==> src/rtl/raster_scheduler.sv <==
// Triangle-launch front end: queues descriptors, runs the rasterizer one triangle at a time,
// and owns the frame/Z-buffer write ports shared between the rasterizer and the clear engine.
module raster_scheduler #(
  parameter int         DEPTH     = 4,
  parameter int         DESC_W    = 236,
  parameter int         FB_PIXELS = 76800,
  parameter logic [7:0] Z_FAR     = 8'hFF
) (
  input  logic                       clk,
  input  logic                       rst,
  input  logic                       tri_valid,
  output logic                       tri_ready,
  input  logic [DESC_W-1:0]          tri_desc,
  input  logic                       clear_req,
  input  logic [7:0]                 clear_color,
  output logic                       clear_done,
  output logic                       busy,
  output logic [$clog2(DEPTH+1)-1:0] tri_count,
  output logic [DESC_W-1:0]          rast_desc,
  output logic                       rast_start,
  input  logic                       rast_done,
  input  logic                       rast_fb_we,
  input  logic [7:0]                 rast_fb_din,
  input  logic [16:0]                rast_fb_addr,
  input  logic                       rast_zb_we,
  input  logic [7:0]                 rast_zb_din,
  input  logic [16:0]                rast_zb_addr,
  output logic                       fb_we,
  output logic [7:0]                 fb_din,
  output logic [16:0]                fb_addr,
  output logic                       zb_en,
  output logic                       zb_we,
  output logic [7:0]                 zb_din,
  output logic [16:0]                zb_addr
);

  localparam int          CW        = $clog2(DEPTH + 1);
  localparam int          PW        = $clog2(DEPTH);
  localparam logic [16:0] LAST_ADDR = 17'(FB_PIXELS - 1);

  typedef enum logic [1:0] {IDLE, LAUNCH, RUN, CLEAR} state_e;

  state_e            state_q;
  logic [DESC_W-1:0] mem_q [DEPTH];
  logic [PW-1:0]     wr_ptr_q, rd_ptr_q;
  logic [CW-1:0]     count_q;
  logic              clear_pending_q;
  logic [7:0]        color_q;
  logic [16:0]       clr_addr_q;
  logic [DESC_W-1:0] rast_desc_q;
  logic              rast_start_q;
  logic              clear_done_q;
  logic              push, pop;

  assign tri_ready = (count_q != CW'(DEPTH));
  assign push      = tri_valid && tri_ready;
  assign pop       = (state_q == IDLE) && !clear_pending_q && (count_q != '0);

  assign tri_count  = count_q;
  assign rast_desc  = rast_desc_q;
  assign rast_start = rast_start_q;
  assign clear_done = clear_done_q;
  assign busy       = (count_q != '0) || clear_pending_q || (state_q != IDLE);

  // NOTE: the descriptor storage has no reset; a slot is always written before it is
  // read, and keeping it out of the reset tree lets it map onto plain RAM.
  always_ff @(posedge clk) begin
    if (push) mem_q[wr_ptr_q] <= tri_desc;
  end

  always_ff @(posedge clk or posedge rst) begin
    if (rst) begin
      state_q         <= IDLE;
      wr_ptr_q        <= '0;
      rd_ptr_q        <= '0;
      count_q         <= '0;
      clear_pending_q <= 1'b0;
      color_q         <= '0;
      clr_addr_q      <= '0;
      rast_desc_q     <= '0;
      rast_start_q    <= 1'b0;
      clear_done_q    <= 1'b0;
    end else begin
      rast_start_q <= 1'b0;
      clear_done_q <= 1'b0;

      if (push) wr_ptr_q <= wr_ptr_q + PW'(1);
      if (pop)  rd_ptr_q <= rd_ptr_q + PW'(1);
      if (push && !pop)      count_q <= count_q + CW'(1);
      else if (pop && !push) count_q <= count_q - CW'(1);

      // A request arriving while a clear is queued or running only refreshes the colour.
      if (clear_req) color_q <= clear_color;
      if (clear_req && state_q != CLEAR) clear_pending_q <= 1'b1;

      case (state_q)
        IDLE: begin
          if (clear_pending_q) begin
            state_q         <= CLEAR;
            clr_addr_q      <= '0;
            clear_pending_q <= 1'b0;
          end else if (pop) begin
            rast_desc_q  <= mem_q[rd_ptr_q];
            rast_start_q <= 1'b1;
            state_q      <= LAUNCH;
          end
        end
        LAUNCH: state_q <= RUN;
        RUN: begin
          if (rast_done) state_q <= IDLE;
        end
        CLEAR: begin
          clr_addr_q <= clr_addr_q + 17'd1;
          if (clr_addr_q == LAST_ADDR) begin
            state_q      <= IDLE;
            clear_done_q <= 1'b1;
          end
        end
        default: state_q <= IDLE;
      endcase
    end
  end

  // Memory-port ownership: rasterizer pass-through in RUN, fill pattern in CLEAR, idle otherwise.
  always_comb begin
    fb_we   = 1'b0;
    fb_din  = '0;
    fb_addr = '0;
    zb_en   = 1'b0;
    zb_we   = 1'b0;
    zb_din  = '0;
    zb_addr = '0;
    case (state_q)
      RUN: begin
        fb_we   = rast_fb_we;
        fb_din  = rast_fb_din;
        fb_addr = rast_fb_addr;
        zb_en   = 1'b1;
        zb_we   = rast_zb_we;
        zb_din  = rast_zb_din;
        zb_addr = rast_zb_addr;
      end
      CLEAR: begin
        fb_we   = 1'b1;
        fb_din  = color_q;
        fb_addr = clr_addr_q;
        zb_en   = 1'b1;
        zb_we   = 1'b1;
        zb_din  = Z_FAR;
        zb_addr = clr_addr_q;
      end
      default: ;
    endcase
  end

endmodule

==> config.mk <==
export PLATFORM = ihp-sg13g2
export DESIGN_NAME = raster_scheduler
export DESIGN_NICKNAME = d
export VERILOG_FILES = /design/src/rtl/raster_scheduler.sv
export SDC_FILE = /design/constraint.sdc
export NUM_CORES = 1
export LEC_CHECK = 0
export BUFFER_PORTS_ARGS = -buffer_cell sg13g2_buf_2
export CORE_MARGIN = 18
export CORE_UTILIZATION = 45
export DETAILED_ROUTE_END_ITERATION = 10
export PLACE_DENSITY = 0.66
export SYNTH_ARGS = -nofsm -noshare
export SYNTH_HDL_FRONTEND = slang
export SYNTH_SLANG_ARGS = --single-unit
==> constraint.sdc <==
create_clock -name clk -period 12.35 [get_ports clk]
set_input_delay 1.235 -clock clk [delete_from_list [all_inputs] [get_ports clk]]
set_output_delay 1.235 -clock clk [all_outputs]
set_load 0.005 [all_outputs]
==> ihp-sg13g2_excerpts/config.mk <==
# Some lines of ihp-sg13g2/config.mk
# The design's config.mk overrides what is set with ?=.
export DONT_USE_CELLS += \
sg13g2_lgcp_1 \
sg13g2_sighold \
sg13g2_slgcp_1 \
sg13g2_dfrbp_2
export IO_PLACER_V ?= Metal2
export IO_PLACER_H ?= Metal3
export CORE_MARGIN ?= 17.5
export PLACE_DENSITY ?= 0.65
export MIN_ROUTING_LAYER    ?= Metal2
export MAX_ROUTING_LAYER    ?= Metal5
==> ihp-sg13g2_excerpts/tech.lef <==
# Some lines of ihp-sg13g2/lef/sg13g2_tech.lef
LAYER Metal1
  TYPE ROUTING ;
  DIRECTION HORIZONTAL ;
  PITCH 0.42 ;
  WIDTH 0.16 ;
END Metal1
LAYER Metal2
  TYPE ROUTING ;
  DIRECTION VERTICAL ;
  PITCH 0.48 ;
  WIDTH 0.20 ;
END Metal2
LAYER Metal3
  TYPE ROUTING ;
  DIRECTION HORIZONTAL ;
  PITCH 0.42 ;
  WIDTH 0.20 ;
END Metal3
LAYER Metal4
  TYPE ROUTING ;
  DIRECTION VERTICAL ;
  PITCH 0.48 ;
  WIDTH 0.20 ;
END Metal4
LAYER Metal5
  TYPE ROUTING ;
  DIRECTION HORIZONTAL ;
  PITCH 0.42 ;
  WIDTH 0.20 ;
END Metal5
# Some lines of ihp-sg13g2/lef/sg13g2_stdcell.lef
SITE CoreSite
  CLASS CORE ;
  SIZE 0.48 BY 3.78 ;
END CoreSite
==> ihp-sg13g2_excerpts/setRC.tcl <==
# Some lines of ihp-sg13g2/setRC.tcl
# kohm/um and pF/um, for estimates until the routed wires are extracted.
set_layer_rc -layer Metal2 -resistance 2.53519E-03 -capacitance 1.69121E-04
set_layer_rc -layer Metal3 -resistance 1.54329E-03 -capacitance 1.82832E-04
set_layer_rc -layer Metal4 -resistance 6.31424E-04 -capacitance 1.66454E-04
set_layer_rc -layer Metal5 -resistance 6.84051E-04 -capacitance 8.57431E-05
set_wire_rc -signal -resistance 2.07259E-03 -capacitance 1.73072E-04
set_wire_rc -clock -resistance 2.48603E-03 -capacitance 1.44812E-04
==> ihp-sg13g2_excerpts/cells.lib <==
/* Excerpt of the cell library that the flow read, with its values unchanged. It holds, for a
   selection of cell families, the type with the most total area after synthesis of the first run.
   Some cells of the worst setup path after synthesis of the first run are included. Some of that
   path's arcs have their delay table, in full. The other tables are samples, cut to their first
   index points. Other cells, attributes and tables are omitted. */
/* ihp-sg13g2/lib/sg13g2_stdcell_typ_1p20V_25C.lib */
library (sg13g2_stdcell_typ_1p20V_25C) {
  delay_model : table_lookup;
  capacitive_load_unit (1,pf);
  leakage_power_unit : "1pW";
  time_unit : "1ns";
  voltage_unit : "1V";
  nom_temperature : 25;
  nom_voltage : 1.2;
  operating_conditions (sg13g2_stdcell_typ_1p20V_25C) {
    process : 1;
    temperature : 25;
    voltage : 1.2;
  }
  lu_table_template (TIMING_DELAY_7x7ds1) {
    variable_1 : input_net_transition;
    variable_2 : total_output_net_capacitance;
  }
  power_lut_template (passive_POWER_7x1ds1) {
    variable_1 : input_transition_time;
  }
  cell (sg13g2_a21oi_1) {
    area : 9.072;
    pin (Y) {
      direction : "output";
      function : "!((A1*A2)+B1)";
      max_capacitance : 0.3;
      timing () {
        related_pin : "A2";
        timing_sense : negative_unate;
        timing_type : combinational;
        cell_rise (TIMING_DELAY_7x7ds1) {
          index_1 ("0.0186, 0.0966, 0.174, 0.3294, 0.6408, 1.263, 2.5074");
          index_2 ("0.001, 0.0234, 0.039, 0.0648, 0.108, 0.18, 0.3");
          values ( \
            "0.0549455, 0.186451, 0.276798, 0.42621, 0.675843, 1.09195, 1.7847", \
            "0.0831245, 0.219637, 0.310125, 0.459486, 0.709508, 1.12567, 1.81979", \
            "0.100136, 0.247476, 0.338835, 0.488364, 0.738427, 1.15533, 1.84734", \
            "0.12236, 0.296557, 0.393826, 0.546295, 0.796906, 1.21322, 1.90683", \
            "0.149599, 0.375366, 0.487611, 0.654506, 0.914106, 1.33362, 2.02739", \
            "0.180584, 0.486707, 0.627909, 0.826543, 1.11728, 1.56075, 2.26428", \
            "0.221985, 0.635455, 0.826465, 1.08257, 1.43728, 1.94731, 2.70578" \
          );
        }
      }
    }
    pin (A1) {
      direction : "input";
      capacitance : 0.00301392;
      rise_capacitance : 0.00298592;
      fall_capacitance : 0.00304192;
    }
    pin (A2) {
      direction : "input";
      capacitance : 0.00304949;
      rise_capacitance : 0.00309582;
      fall_capacitance : 0.00300316;
    }
    pin (B1) {
      direction : "input";
      capacitance : 0.00287829;
      rise_capacitance : 0.0029488;
      fall_capacitance : 0.00280779;
    }
  }
  cell (sg13g2_buf_8) {
    area : 23.5872;
    cell_leakage_power : 692.69;
    pin (X) {
      direction : "output";
      function : "A";
      max_capacitance : 2.4;
    }
    pin (A) {
      direction : "input";
      capacitance : 0.00856578;
      rise_capacitance : 0.00870885;
      fall_capacitance : 0.00842272;
    }
  }
  cell (sg13g2_dfrbpq_1) {
    area : 48.9888;
    cell_leakage_power : 510.516;
    pin (Q) {
      direction : "output";
      function : "IQ";
      max_capacitance : 0.3;
    }
    pin (CLK) {
      direction : "input";
      capacitance : 0.00276968;
      rise_capacitance : 0.00296935;
      fall_capacitance : 0.00253673;
      internal_power () {
        rise_power (passive_POWER_7x1ds1) {
          index_1 ("0.0186, 0.0966");
          values ( \
            "0.0110468, 0.0106605" \
          );
        }
      }
    }
    pin (D) {
      direction : "input";
      capacitance : 0.00141962;
      rise_capacitance : 0.00140953;
      fall_capacitance : 0.00142972;
    }
    pin (RESET_B) {
      direction : "input";
      capacitance : 0.00508666;
      rise_capacitance : 0.00509659;
      fall_capacitance : 0.00507838;
    }
    ff (IQ,IQN) {
      clear : "RESET_B'";
      clocked_on : "CLK";
      next_state : "D";
    }
  }
  cell (sg13g2_mux2_1) {
    area : 18.144;
    cell_leakage_power : 246.339;
    pin (X) {
      direction : "output";
      function : "(!S*A0)+(S*A1)";
      max_capacitance : 0.3;
    }
    pin (A0) {
      direction : "input";
      capacitance : 0.00278055;
      rise_capacitance : 0.00282301;
      fall_capacitance : 0.00273808;
    }
    pin (A1) {
      direction : "input";
      capacitance : 0.00288461;
      rise_capacitance : 0.0029269;
      fall_capacitance : 0.00284232;
    }
    pin (S) {
      direction : "input";
      capacitance : 0.00505031;
      rise_capacitance : 0.00509659;
      fall_capacitance : 0.00500403;
    }
  }
  cell (sg13g2_nand2_1) {
    area : 7.2576;
    pin (Y) {
      direction : "output";
      function : "!(A*B)";
      max_capacitance : 0.3;
      timing () {
        related_pin : "B";
        timing_sense : negative_unate;
        timing_type : combinational;
        cell_fall (TIMING_DELAY_7x7ds1) {
          index_1 ("0.0186, 0.0966, 0.174, 0.3294, 0.6408, 1.263, 2.5074");
          index_2 ("0.001, 0.0234, 0.039, 0.0648, 0.108, 0.18, 0.3");
          values ( \
            "0.0350609, 0.128175, 0.191859, 0.297118, 0.473446, 0.766725, 1.25585", \
            "0.0596944, 0.16506, 0.229528, 0.335047, 0.5114, 0.805367, 1.2942", \
            "0.0739712, 0.196359, 0.264002, 0.370969, 0.547623, 0.84148, 1.33094", \
            "0.0923331, 0.247586, 0.323694, 0.43819, 0.618674, 0.913244, 1.40263", \
            "0.116725, 0.327295, 0.421046, 0.55329, 0.750662, 1.05624, 1.54838", \
            "0.151386, 0.445147, 0.56843, 0.735453, 0.970356, 1.31214, 1.83084", \
            "0.202186, 0.606791, 0.781096, 1.00635, 1.30755, 1.72415, 2.31785" \
          );
        }
      }
    }
    pin (A) {
      direction : "input";
      capacitance : 0.00288593;
      rise_capacitance : 0.00292764;
      fall_capacitance : 0.00284422;
    }
    pin (B) {
      direction : "input";
      capacitance : 0.00297812;
      rise_capacitance : 0.00309603;
      fall_capacitance : 0.0028602;
    }
  }
}
# After elaboration in Yosys (flattened, before gate mapping)
# Memory sizes are Yosys's and may differ from the RTL's. A register that Yosys moved wholly into a read port is not among the register bits.
# Cells that the tools add are included.
dict set report word_totals {
  memories 1
  out_inout_bits 296
  register_bits 37
  elab_cells 72
  ramBits 944
}
dict set report classes {
  addsub 5
  n_reduce_logical 20
  eq_ne 10
  mux 26
  bitwise_logic 1
}
# memory words width rd rd_clocked_by_memory_dff write_ports line
set memory_table {}
lappend memory_table {mem_q 4 236 1 1 1 44} ;# logic [DESC_W-1:0] mem_q [DEPTH];
# cell count
set op_table {}
lappend op_table {{17-bit case mux with 2 select lines} 3}
lappend op_table {{8-bit case mux with 2 select lines} 2}
lappend op_table {{17-bit by 1-bit adder with 17-bit output, second input constant} 1}
lappend op_table {{17-bit == test, second input constant} 1}
lappend op_table {{17-bit two-way mux} 1}
lappend op_table {{1-bit two-way mux} 11}
lappend op_table {{2-bit two-way mux} 4}
lappend op_table {{2-bit != test, second input constant} 4}
lappend op_table {{2-bit case mux with 4 select lines} 1}
lappend op_table {{1-bit logical AND} 6}
lappend op_table {{3-bit two-way mux} 2}
lappend op_table {{3-bit != test, second input constant} 2}
lappend op_table {{3-bit AND reduction} 2}
lappend op_table {{2-bit nonzero test} 3}
lappend op_table {{2-bit by 1-bit adder with 2-bit output, second input constant} 2}
lappend op_table {{2-bit == test, second input constant} 2}
lappend op_table {{1-bit case mux with 2 select lines} 2}
lappend op_table {{3-bit by 1-bit adder with 3-bit output, second input constant} 1}
lappend op_table {{1-bit zero test} 3}
lappend op_table {{3-bit nonzero test} 1}
lappend op_table {{3-bit by 1-bit subtractor with 3-bit output, second input constant} 1}
lappend op_table {{2-bit by 1-bit == test with 1-bit output, second input constant} 1}
lappend op_table {{2-bit zero test} 1}
lappend op_table {{1-bit logical OR} 2}
lappend op_table {{3 further kinds} 3}

# Longest topological paths before layout
# Gate-level depths: netlist of the first run.
dict set report depth {
  depth_word 6
  ltp_mapped 10
}

# Worst setup path before layout of the first run
# Ideal clock, no wire load.
dict set report synth_timing {
  kind {input port to output port}
  startpoint {input rast_fb_addr[0]}
  endpoint {output fb_addr[0]}
  required_ns 11.115
  slack_ns 9.753
  arrival_time_ns 1.362
  stages 2
  path_cell_list {nand2_1 > a21oi_1}
}
dict set report synth_between {
  elab_chain_len 1
}
# item line
set synth_lines {}
lappend synth_lines {{start, declared} 24} ;# input logic [16:0] rast_fb_addr,
lappend synth_lines {{17-bit case mux with 2 select lines} 133} ;# case (state_q)
lappend synth_lines {{end, declared} 30} ;# output logic [16:0] fb_addr,
# No other way between the ends.

# Worst setup path in the final report of the first run
dict set report layout_timing {
  startpoint {input tri_valid}
  endpoint {memory mem_q[1][235]}
}
dict set report layout_between {
  elab_chain_len 3
}
# item line
set layout_lines {}
lappend layout_lines {{start, declared} 11} ;# input logic tri_valid,
lappend layout_lines {{1-bit logical AND} 56} ;# assign push = tri_valid && tri_ready;
lappend layout_lines {{1-bit two-way mux} 68} ;# if (push) mem_q[wr_ptr_q] <= tri_desc;
lappend layout_lines {{1-bit two-way mux (implied by the code)} 68}
lappend layout_lines {{end, declared} 44}
# No other way between the ends.

# The excerpt's cells in the synthesized netlist of the first run
# cell count area_um2
set synth_cell_usage {}
lappend synth_cell_usage {dfrbpq_1 1217 59619.4}
lappend synth_cell_usage {mux2_1 1194 21663.9}
lappend synth_cell_usage {buf_8 116 2736.1}
lappend synth_cell_usage {nand2_1 80 580.6}
lappend synth_cell_usage {a21oi_1 52 471.7}
lappend synth_cell_usage {{types not in the excerpt (28)} 491 11652.0}
lappend synth_cell_usage {total 3150 96723.8}

# Worst setup path after synthesis of the first run, arc by arc
# Ideal clock, no wire load.
dict set report synth_launch {
  kind {input port to output port}
  input_arrival_ns 1.2350
}
# cell pins edges input_slew_ns load_cap_pF arc_delay_ns
set synth_arcs {}
lappend synth_arcs {nand2_1 B->Y rise->fall 0.0000 0.0030 0.0372}
lappend synth_arcs {a21oi_1 A2->Y fall->rise 0.0495 0.0050 0.0899}
dict set report synth_path_end {
  arrival_time_ns 1.3622
  required_ns 11.1150
  slack_ns 9.7528
}

==> results of run 1 <==
## layout make-up
cell class	count	area (µm²)
clock inverter	1	5.44
inverter	20	109
sequential	1217	59600
clock buffer	210	9530
timing repair buffer	935	7870
tie	944	6850
multi-input combinational	1665	32800
fill	10547	96800
## metrics by stage
step	instances	hold WS, ns
floorplan	4093	0.280
global placement	4781	0.305
detailed placement	4781	0.309
CTS	4992	0.316
global route	4992	0.319
finish	4992	0.312
## routing by layer
| metal | up-vias | track usage, % |
|---|---|---|
| Metal5 | - | 0 |
| Metal4 | 0 | 0.00165 |
| Metal3 | 117 | 15.4 |
| Metal2 | 13210 | 20.4 |
| Metal1 | 15606 | - |
## flip-flops by register name, summed over array words and instances (netlist names)
| name | cells |
|---|---|
| color_q | 8 |
| clr_addr_q | 17 |
| rast_desc | 236 |
| mem_q | 944 |
| clear_pending_q | 1 |
| rd_ptr_q | 2 |
| rast_start | 1 |
| state_q | 2 |
| wr_ptr_q | 2 |
| clear_done | 1 |
| tri_count | 3 |
## kinds of logic after synthesis
group                  Yosys count  share of synthesized area (%)
XOR/XNOR                         6                         0.0900
flip-flops                    1217                           61.6
multiplexers                  1430                           31.7
AND/OR/NAND/NOR                143                           1.27
AO/OA/AOI/OAI                   86                          0.842
other                            1                        0.00750
buffers and inverters          267                           4.46
## synthesized netlist by cell type, drive strengths merged, types with 3 or more instances
cell type	n
o21ai	25
xnor2	4
inv	20
nand4	7
nor4	3
nand2	80
nand2b	3
mux4	236
a21o	6
and3	5
a21oi	53
and4	5
mux2	1194
and2	4
dfrbpq	1217
nor2	6
buf	247
nor2b	5
nor3	12
nand3	9
## where the power goes
part / total, mW / switching [mW] / internal [mW]
combinational: 3.97 / 1.47 / 2.50
clock: 3.68 / 1.20 / 2.47
sequential: 8.69 / 0.672 / 8.02
## how the worst max path moves through the flow
| stage | endpoint | slack, ns | depth (start not counted) |
|---|---|---|---|
| 6_report | mem_q[1][235] | 8.54 | 12 |
| 5_1_grt | mem_q[1][202] | 8.27 | 12 |
| 4_1_cts | mem_q[1][235] | 8.55 | 12 |
| 3_5_place_dp | mem_q[1][206] | 8.04 | 12 |
| 3_3_place_gp | mem_q[1][201] | 8.07 | 12 |
| 2_1_floorplan | clear_done | 6.30 | 1 |
## worst max-delay path: cells and delay by family
kind | cells | cell delay (ns)
buffers and inverters | 9 | 1.90
AND/OR/NAND/NOR | 1 | 0.59
multiplexers | 1 | 0.21
AO/OA/AOI/OAI | 1 | 0.15
==> qor.csv, run 1 <==
stage,metric,value,unit
critical_path,cp_max_fo,8,
hold_path,hold-path-endpoint,rast_desc[118],
yosys,synthDistinctLibCells,33,
place,pre_cts_ws,8.04,ns
cells_and_area,finalInstanceArea,117000,µm²
cells_and_area,area_delta_synth_final,20.7,%
cells_and_area,final_common_cell,dfrbpq_1,
routing,highest_layer,Metal4,
clock_tree,numCtsBuffers,202,
die,dieWidth,500,µm
critical_path,r2r_end,mem_q[1][235],
clock_tree,ctsResizeCount,0,
critical_path,worstSetupStartpoint,tri_valid,
timing,setup_tns,0,ns
timing,worst_pin_slew,0.751,ns
die,die_y,500,µm
yosys,postSynthCellCount,3150,
clock_tree,cts-root-buf,buf_16,
die,taps,0,
die,pin_count,597,
routing,vias_per_cell,5.80,
global_routing,grt_antenna_before_repair,1,
cells_and_area,num_antenna_cells,0,
timing,period_share,30.8,%
yosys,yosys_warnings,1,
place,dpl_cell_area,107000,µm²
hold_path,min_path_type,reg2reg,
routing,drt_iter0_markers,954,
critical_path,r2r_cells,11,
die,coreArea,214000,µm²
hold_path,hold_depth,1,
critical_path,crit_top_cell,buf_1,
critical_path,critPathKind,in2reg,
timing,rsz0062_at_grt,false,
cells_and_area,mostFrequentLayoutCells,"dfrbpq_1, mux2_1, tiehi, buf_2, buf_1",
place,routabilityCongestion,0.539,
timing,drv_fanout,1,
outcome,status,finished with violations,
critical_path,critPathCaptureType,register,
clock_tree,clk_latency,0.42,ns
power,power_density,140,nW/µm²
routing,drc_errors,0,
yosys,synth_area_leaders,"dfrbpq_1, mux2_1, mux4_1",
critical_path,r2r_slack,9.16,ns
clock_tree,cts_setup_buffers,0,
global_routing,track_usage,8.86,%
power,p_leak,6990,nW
run,drv_cap,0,
critical_path,required,12.64,ns
clock_tree,htreeDepth,5,
timing,max_clock_freq,0.263,GHz
cells_and_area,layout.nets,5286,
timing,finalSetupViolCount,0,
routing,routed_wl,175,mm
clock_tree,clkSinkCount,1217,
hold_path,hp-start,rast_desc[118],
critical_path,slowest_stage,nor3_1,
critical_path,timing.rr.start,tri_count[1],
clock_tree,cts_hold_buf,0,
routing,vias,28933,
clock_tree,clk_pin_slew_worst_paths,0.02,ns
yosys,synth_ff_type,dfrbpq_1,
timing,finalHoldViolCount,0,
routing,metal2_length,90.0,mm
die,die_area,250000,µm²
routing,wl_metal4,1.27,mm
timing,relSlewSlack,70.0,%
die,initial_utilization,45.3,%
critical_path,path_cells,buf_2 -> inv_1 -> a21o_1 -> nor3_1 -> buf_1 -> buf_1 -> buf_1 -> buf_1 -> buf_1 -> buf_1 -> buf_1 -> mux2_1,
critical_path,startpoint_type,primary input,
routing,drt_first_pass_iters,4,
yosys,yosys.area.top_type_share,61.6,%
cells_and_area,drive_gt1_share,16.2,%
yosys,syn_avg_cell_area,30.7,µm²
yosys,syn-cell-area,96700,µm²
yosys,synth_seq_cells,1217,
place,portBuffers,596,
global_routing,grt_pass1_wl,258,mm
power,power,16.3,mW
clock_tree,tritoncts,built,
critical_path,critPathMaxStageDelay,0.59,ns
timing,finClkSkew,0.0103,ns
routing,routedWlPerCell,35.0,µm
global_routing,grt_pass1_vias,32893,
outcome,failed_checks,fanout limit,
routing,wl_metal3,83.5,mm
global_routing,grt-ovfl-total,0,
critical_path,critPathArrivalTime,4.10,ns
timing,timing.final.ws_setup,8.54,ns
yosys,yosys.area.top_type,dfrbpq_1,
clock_tree,clockBufferDepth,4,
global_routing,grt_max_degree,17,
timing,maxSlewViolCount,0,
routing,postRouteAntennaNets,0,
cells_and_area,final_core_util,54.7,%
yosys,yosysSeqAreaShare,61.6,%
place,hpwl,135,mm
die,row_count,122,
timing,layout_min_cycle_time,3.81,ns
power,irDropWorstVdd,0.00206,V
No activity file was read; power rests on OpenSTA's default activity.
==> run 2, diff against run 1 <==
- PLACE_DENSITY: 0.66 -> 0.68
- clock period: 12.35 -> 3.1 ns (I/O delays scaled with it)
==> qor.csv, run 2 (same netlist as run 1, synthesis figures left out) <==
stage,metric,value,unit
timing,finalHoldViolCount,0,
power,p_leak,6840,nW
clock_tree,cts_setup_buffers,0,
cells_and_area,regMostFlops,mem_q,
routing,postRouteAntennaNets,0,
die,die_y,500,µm
hold_path,min_path_type,in2reg,
die,dieWidth,500,µm
timing,finalSetupViolCount,0,
place,dpl_cell_area,108000,µm²
clock_tree,cts-root-buf,buf_16,
timing,layout_min_cycle_time,1.96,ns
cells_and_area,final_core_util,56.5,%
cells_and_area,finalInstanceArea,121000,µm²
routing,vias_per_cell,5.74,
power,irDropWorstVdd,0.00680,V
die,pin_count,597,
clock_tree,clkSinkCount,1217,
place,portBuffers,596,
timing,timing.final.ws_setup,1.14,ns
cells_and_area,area_delta_synth_final,24.7,%
die,row_count,122,
place,pre_cts_ws,0.962,ns
cells_and_area,layout.nets,5541,
routing,drt_first_pass_iters,5,
routing,drt_iter0_markers,1053,
die,taps,0,
cells_and_area,drive_gt1_share,16.4,%
timing,setup_tns,0,ns
timing,maxSlewViolCount,0,
timing,rsz0062_at_grt,false,
critical_path,cp_max_fo,8,
critical_path,critPathCaptureType,output pin,
die,die_area,250000,µm²
die,coreArea,214000,µm²
cells_and_area,mostFrequentLayoutCells,"dfrbpq_1, mux2_1, tiehi, buf_2, buf_1",
clock_tree,htreeDepth,5,
global_routing,grt_antenna_before_repair,0,
clock_tree,clockBufferDepth,4,
clock_tree,clk_pin_slew_worst_paths,0.02,ns
cells_and_area,largest_reg_flops,944,
global_routing,grt_max_degree,17,
global_routing,grt_pass1_wl,266,mm
critical_path,startpoint_type,register,
routing,vias,30096,
clock_tree,tritoncts,built,
global_routing,track_usage,9.11,%
cells_and_area,final_common_cell,dfrbpq_1,
power,power_density,543,nW/µm²
run,drv_cap,0,
critical_path,critPathKind,reg2out,
clock_tree,clk_latency,0.42,ns
cells_and_area,num_antenna_cells,0,
timing,finClkSkew,0.0105,ns
routing,routed_wl,181,mm
routing,drc_errors,0,
global_routing,grt-ovfl-total,0,
clock_tree,numCtsBuffers,202,
global_routing,grt_pass1_vias,33725,
timing,drv_fanout,1,
timing,period_share,63.2,%
timing,max_clock_freq,0.510,GHz
routing,routedWlPerCell,34.4,µm
critical_path,required,2.79,ns
die,initial_utilization,45.3,%
place,routabilityCongestion,0.542,
timing,worst_pin_slew,0.449,ns
critical_path,critPathArrivalTime,1.65,ns
place,hpwl,138,mm
outcome,failed_checks,fanout limit,
timing,relSlewSlack,82.1,%
outcome,status,finished with violations,
## run 2: cell types whose count changed in the layout (fill, tap and decap cells not counted)
cell / previous run / this run
buf_4: 0 / 8
inv_1: 21 / 20
buf_2: 596 / 635
buf_1: 339 / 347
buf_8: 0 / 6
dlygate4sd3_1: 0 / 194
inv_2: 0 / 1
## run 2: layout make-up
| cell class | count | area, µm² |
|---|---|---|
| Multi-Input combinational cell | 1665 | 32800 |
| Clock inverter | 1 | 5.44 |
| Sequential cell | 1217 | 59600 |
| Inverter | 20 | 111 |
| Timing Repair Buffer | 1190 | 11700 |
| Tie cell | 944 | 6850 |
| Clock buffer | 210 | 9530 |
| Fill cell | 10245 | 93000 |
## run 2: final timing paths
check                                   start              to  slack (ns)  depth (start not counted)
worst max-delay path               state_q[0]            busy        1.14                          4
worst min-delay path            tri_desc[158]   mem_q[3][158]        0.11                          2
worst max register to register   tri_count[1]    mem_q[3][35]        1.19                          8
worst min register to register  rast_desc[88]   rast_desc[88]        0.31                          1
max in group asynchronous                 rst  rast_desc[150]        2.05                          6
min in group asynchronous                 rst   rast_desc[25]        0.45                          3
## run 2: per-stage QoR
stage	std cells	power, mW	hold WS (ns)
floorplan	4093	46.4	0.280
global placement	4842	50.7	0.307
detailed placement	4842	51.0	0.309
CTS	5166	65.9	0.0000817
global route	5247	68.2	-0.00215
finish	5247	65.5	0.113
## run 2: report_power, final
part | switching (mW) | internal, mW
logic | 6.05 | 10.2
clock network | 4.79 | 9.85
registers | 2.68 | 31.9
## run 2: worst max-delay path: stages, from the launching register on
cell and delay (ns):
dfrbpq_1 0.23, nor3_1 0.30, buf_1 0.24, nand2_1 0.30, buf_2 0.16
## run 2: what timing repair did
action	4_1_cts	5_1_grt
resized for setup	0	0
hold buffers	113	81
hold endpoints to repair	271	224
endpoints found under the setup margin	0	0
## run 2: per-layer routing
layer | part of all wire (%) | GRT usage (%) | routed length, µm
Metal5 | 0 | 0 | 0
Metal4 | 0.64 | 0.00992 | 1150
Metal3 | 48 | 16.0 | 86600
Metal2 | 51 | 20.9 | 93000
==> run 3, diff against run 2 <==
- clock period: 3.1 -> 1.7 ns (I/O delays scaled with it)
==> qor.csv, run 3 (same netlist as run 1, synthesis figures left out) <==
stage,metric,value,unit
cells_and_area,num_antenna_cells,0,
critical_path,r2r_slack,0.19,ns
timing,finalHoldViolCount,0,
global_routing,grt_max_degree,17,
cells_and_area,drive_gt1_share,19.8,%
timing,period_share,89.0,%
timing,worst_pin_slew,0.388,ns
cells_and_area,area_delta_synth_final,27.6,%
routing,routedWlPerCell,34.0,µm
routing,vias_per_cell,5.69,
routing,drc_errors,0,
outcome,status,finished with violations,
timing,holdWs,0.102,ns
cells_and_area,fill_cells,9995,
timing,drv_fanout,1,
routing,wl_metal4,1.20,mm
power,power_density,978,nW/µm²
timing,max_clock_freq,0.661,GHz
critical_path,required,2.00,ns
clock_tree,numCtsBuffers,202,
cells_and_area,final_common_cell,dfrbpq_1,
timing,rsz0062_at_grt,true,
die,pin_count,597,
routing,drt_iter0_markers,989,
cells_and_area,final_core_util,57.8,%
clock_tree,tritoncts,built,
timing,finClkSkew,0.00883,ns
critical_path,startpoint_type,register,
die,row_count,122,
place,hpwl,138,mm
clock_tree,clkSinkCount,1217,
die,taps,0,
critical_path,cp_max_fo,8,
timing,finalSetupViolCount,0,
timing,layout_min_cycle_time,1.51,ns
critical_path,critPathCaptureType,register,
die,die_y,500,µm
routing,metal2_length,96.0,mm
global_routing,grt_antenna_before_repair,1,
cells_and_area,regMostFlops,mem_q,
timing,relSlewSlack,84.5,%
routing,wl_metal3,84.6,mm
clock_tree,clockBufferDepth,4,
global_routing,grt-ovfl-total,0,
die,initial_utilization,45.3,%
place,portBuffers,596,
cells_and_area,largest_reg_flops,944,
critical_path,critPathKind,reg2reg,
routing,vias,30415,
power,p_leak,6760,nW
clock_tree,cts-root-buf,buf_16,
global_routing,grt_pass1_vias,34563,
hold_path,hold_depth,4,
cells_and_area,finalInstanceArea,123000,µm²
outcome,failed_checks,fanout limit,
timing,maxSlewViolCount,0,
die,die_area,250000,µm²
cells_and_area,mostFrequentLayoutCells,"dfrbpq_1, mux2_1, tiehi, buf_2, dlygate4sd3_1",
place,dpl_cell_area,110000,µm²
clock_tree,clk_latency,0.42,ns
hold_path,min_path_type,in2reg,
die,coreArea,214000,µm²
run,drv_cap,0,
global_routing,track_usage,9.20,%
timing,setup_tns,0,ns
power,irDropWorstVdd,0.0162,V
critical_path,r2r_cells,9,
cells_and_area,layout.nets,5641,
global_routing,grt_pass1_wl,270,mm
place,routabilityCongestion,0.538,
critical_path,critPathArrivalTime,1.81,ns
clock_tree,htreeDepth,5,
die,dieWidth,500,µm
routing,postRouteAntennaNets,0,
clock_tree,clk_pin_slew_worst_paths,0.03,ns
routing,routed_wl,182,mm
routing,drt_first_pass_iters,4,
==> run 3: final cells by class <==
cell class	count	area (µm²)	area share, %
clock buffer	210	9530	7.72
clock inverter	1	5.44	0.00441
inverter	20	116	0.0941
multi-input combinational	1665	32800	26.6
sequential	1217	59600	48.3
tie	944	6850	5.55
timing repair buffer	1290	14500	11.7
==> run 3: report_power, final <==
group          internal [mW]  total, mW  switching, mW
clock network           18.0       26.7           8.77
registers               58.2       63.2           4.97
logic                   19.7       30.8           11.1
==> run 3: path summary, 6_finish.rpt <==
kind                               startpoint        endpoint
worst max-delay path             tri_count[1]   mem_q[1][159]
worst min-delay path                tri_valid     wr_ptr_q[0]
worst max register to register   tri_count[1]   mem_q[1][159]
worst min register to register  rast_desc[86]   rast_desc[86]
max in group asynchronous                 rst   rast_desc[93]
min in group asynchronous                 rst  rast_desc[133]
==> run 3: per-layer routing <==
metal | GRT usage [%] | part of all wire [%]
Metal5 | 0 | 0.0077
Metal2 | 21.5 | 53
Metal3 | 15.7 | 47
Metal4 | 0.0794 | 0.66
==> run 3: through the flow <==
stage	worst slack, ns	std cells	total power [mW]
floorplan	0.127	4093	84.5
global placement	-0.114	4885	93.5
detailed placement	-0.123	4887	94.1
CTS	-0.0566	5346	122
global route	-0.00329	5347	126
finish	0.188	5347	121
==> run 3: critical path, cell delays in order (launching register included) <==
cell	delay [ns]
dfrbpq_1	0.27
nor2_2	0.09
a21o_1	0.16
nor3_2	0.12
buf_8	0.14
buf_8	0.10
buf_8	0.08
buf_2	0.16
buf_8	0.12
mux2_1	0.15
==> run 3: timing repair <==
action | CTS | global route
endpoints found under the hold margin | 954 | 0
setup endpoints to repair | 254 | 253
setup buffers | 1 | 1
hold buffers | 247 | 0
pin swaps | 1 | 1
gates resized for setup | 3 | 23
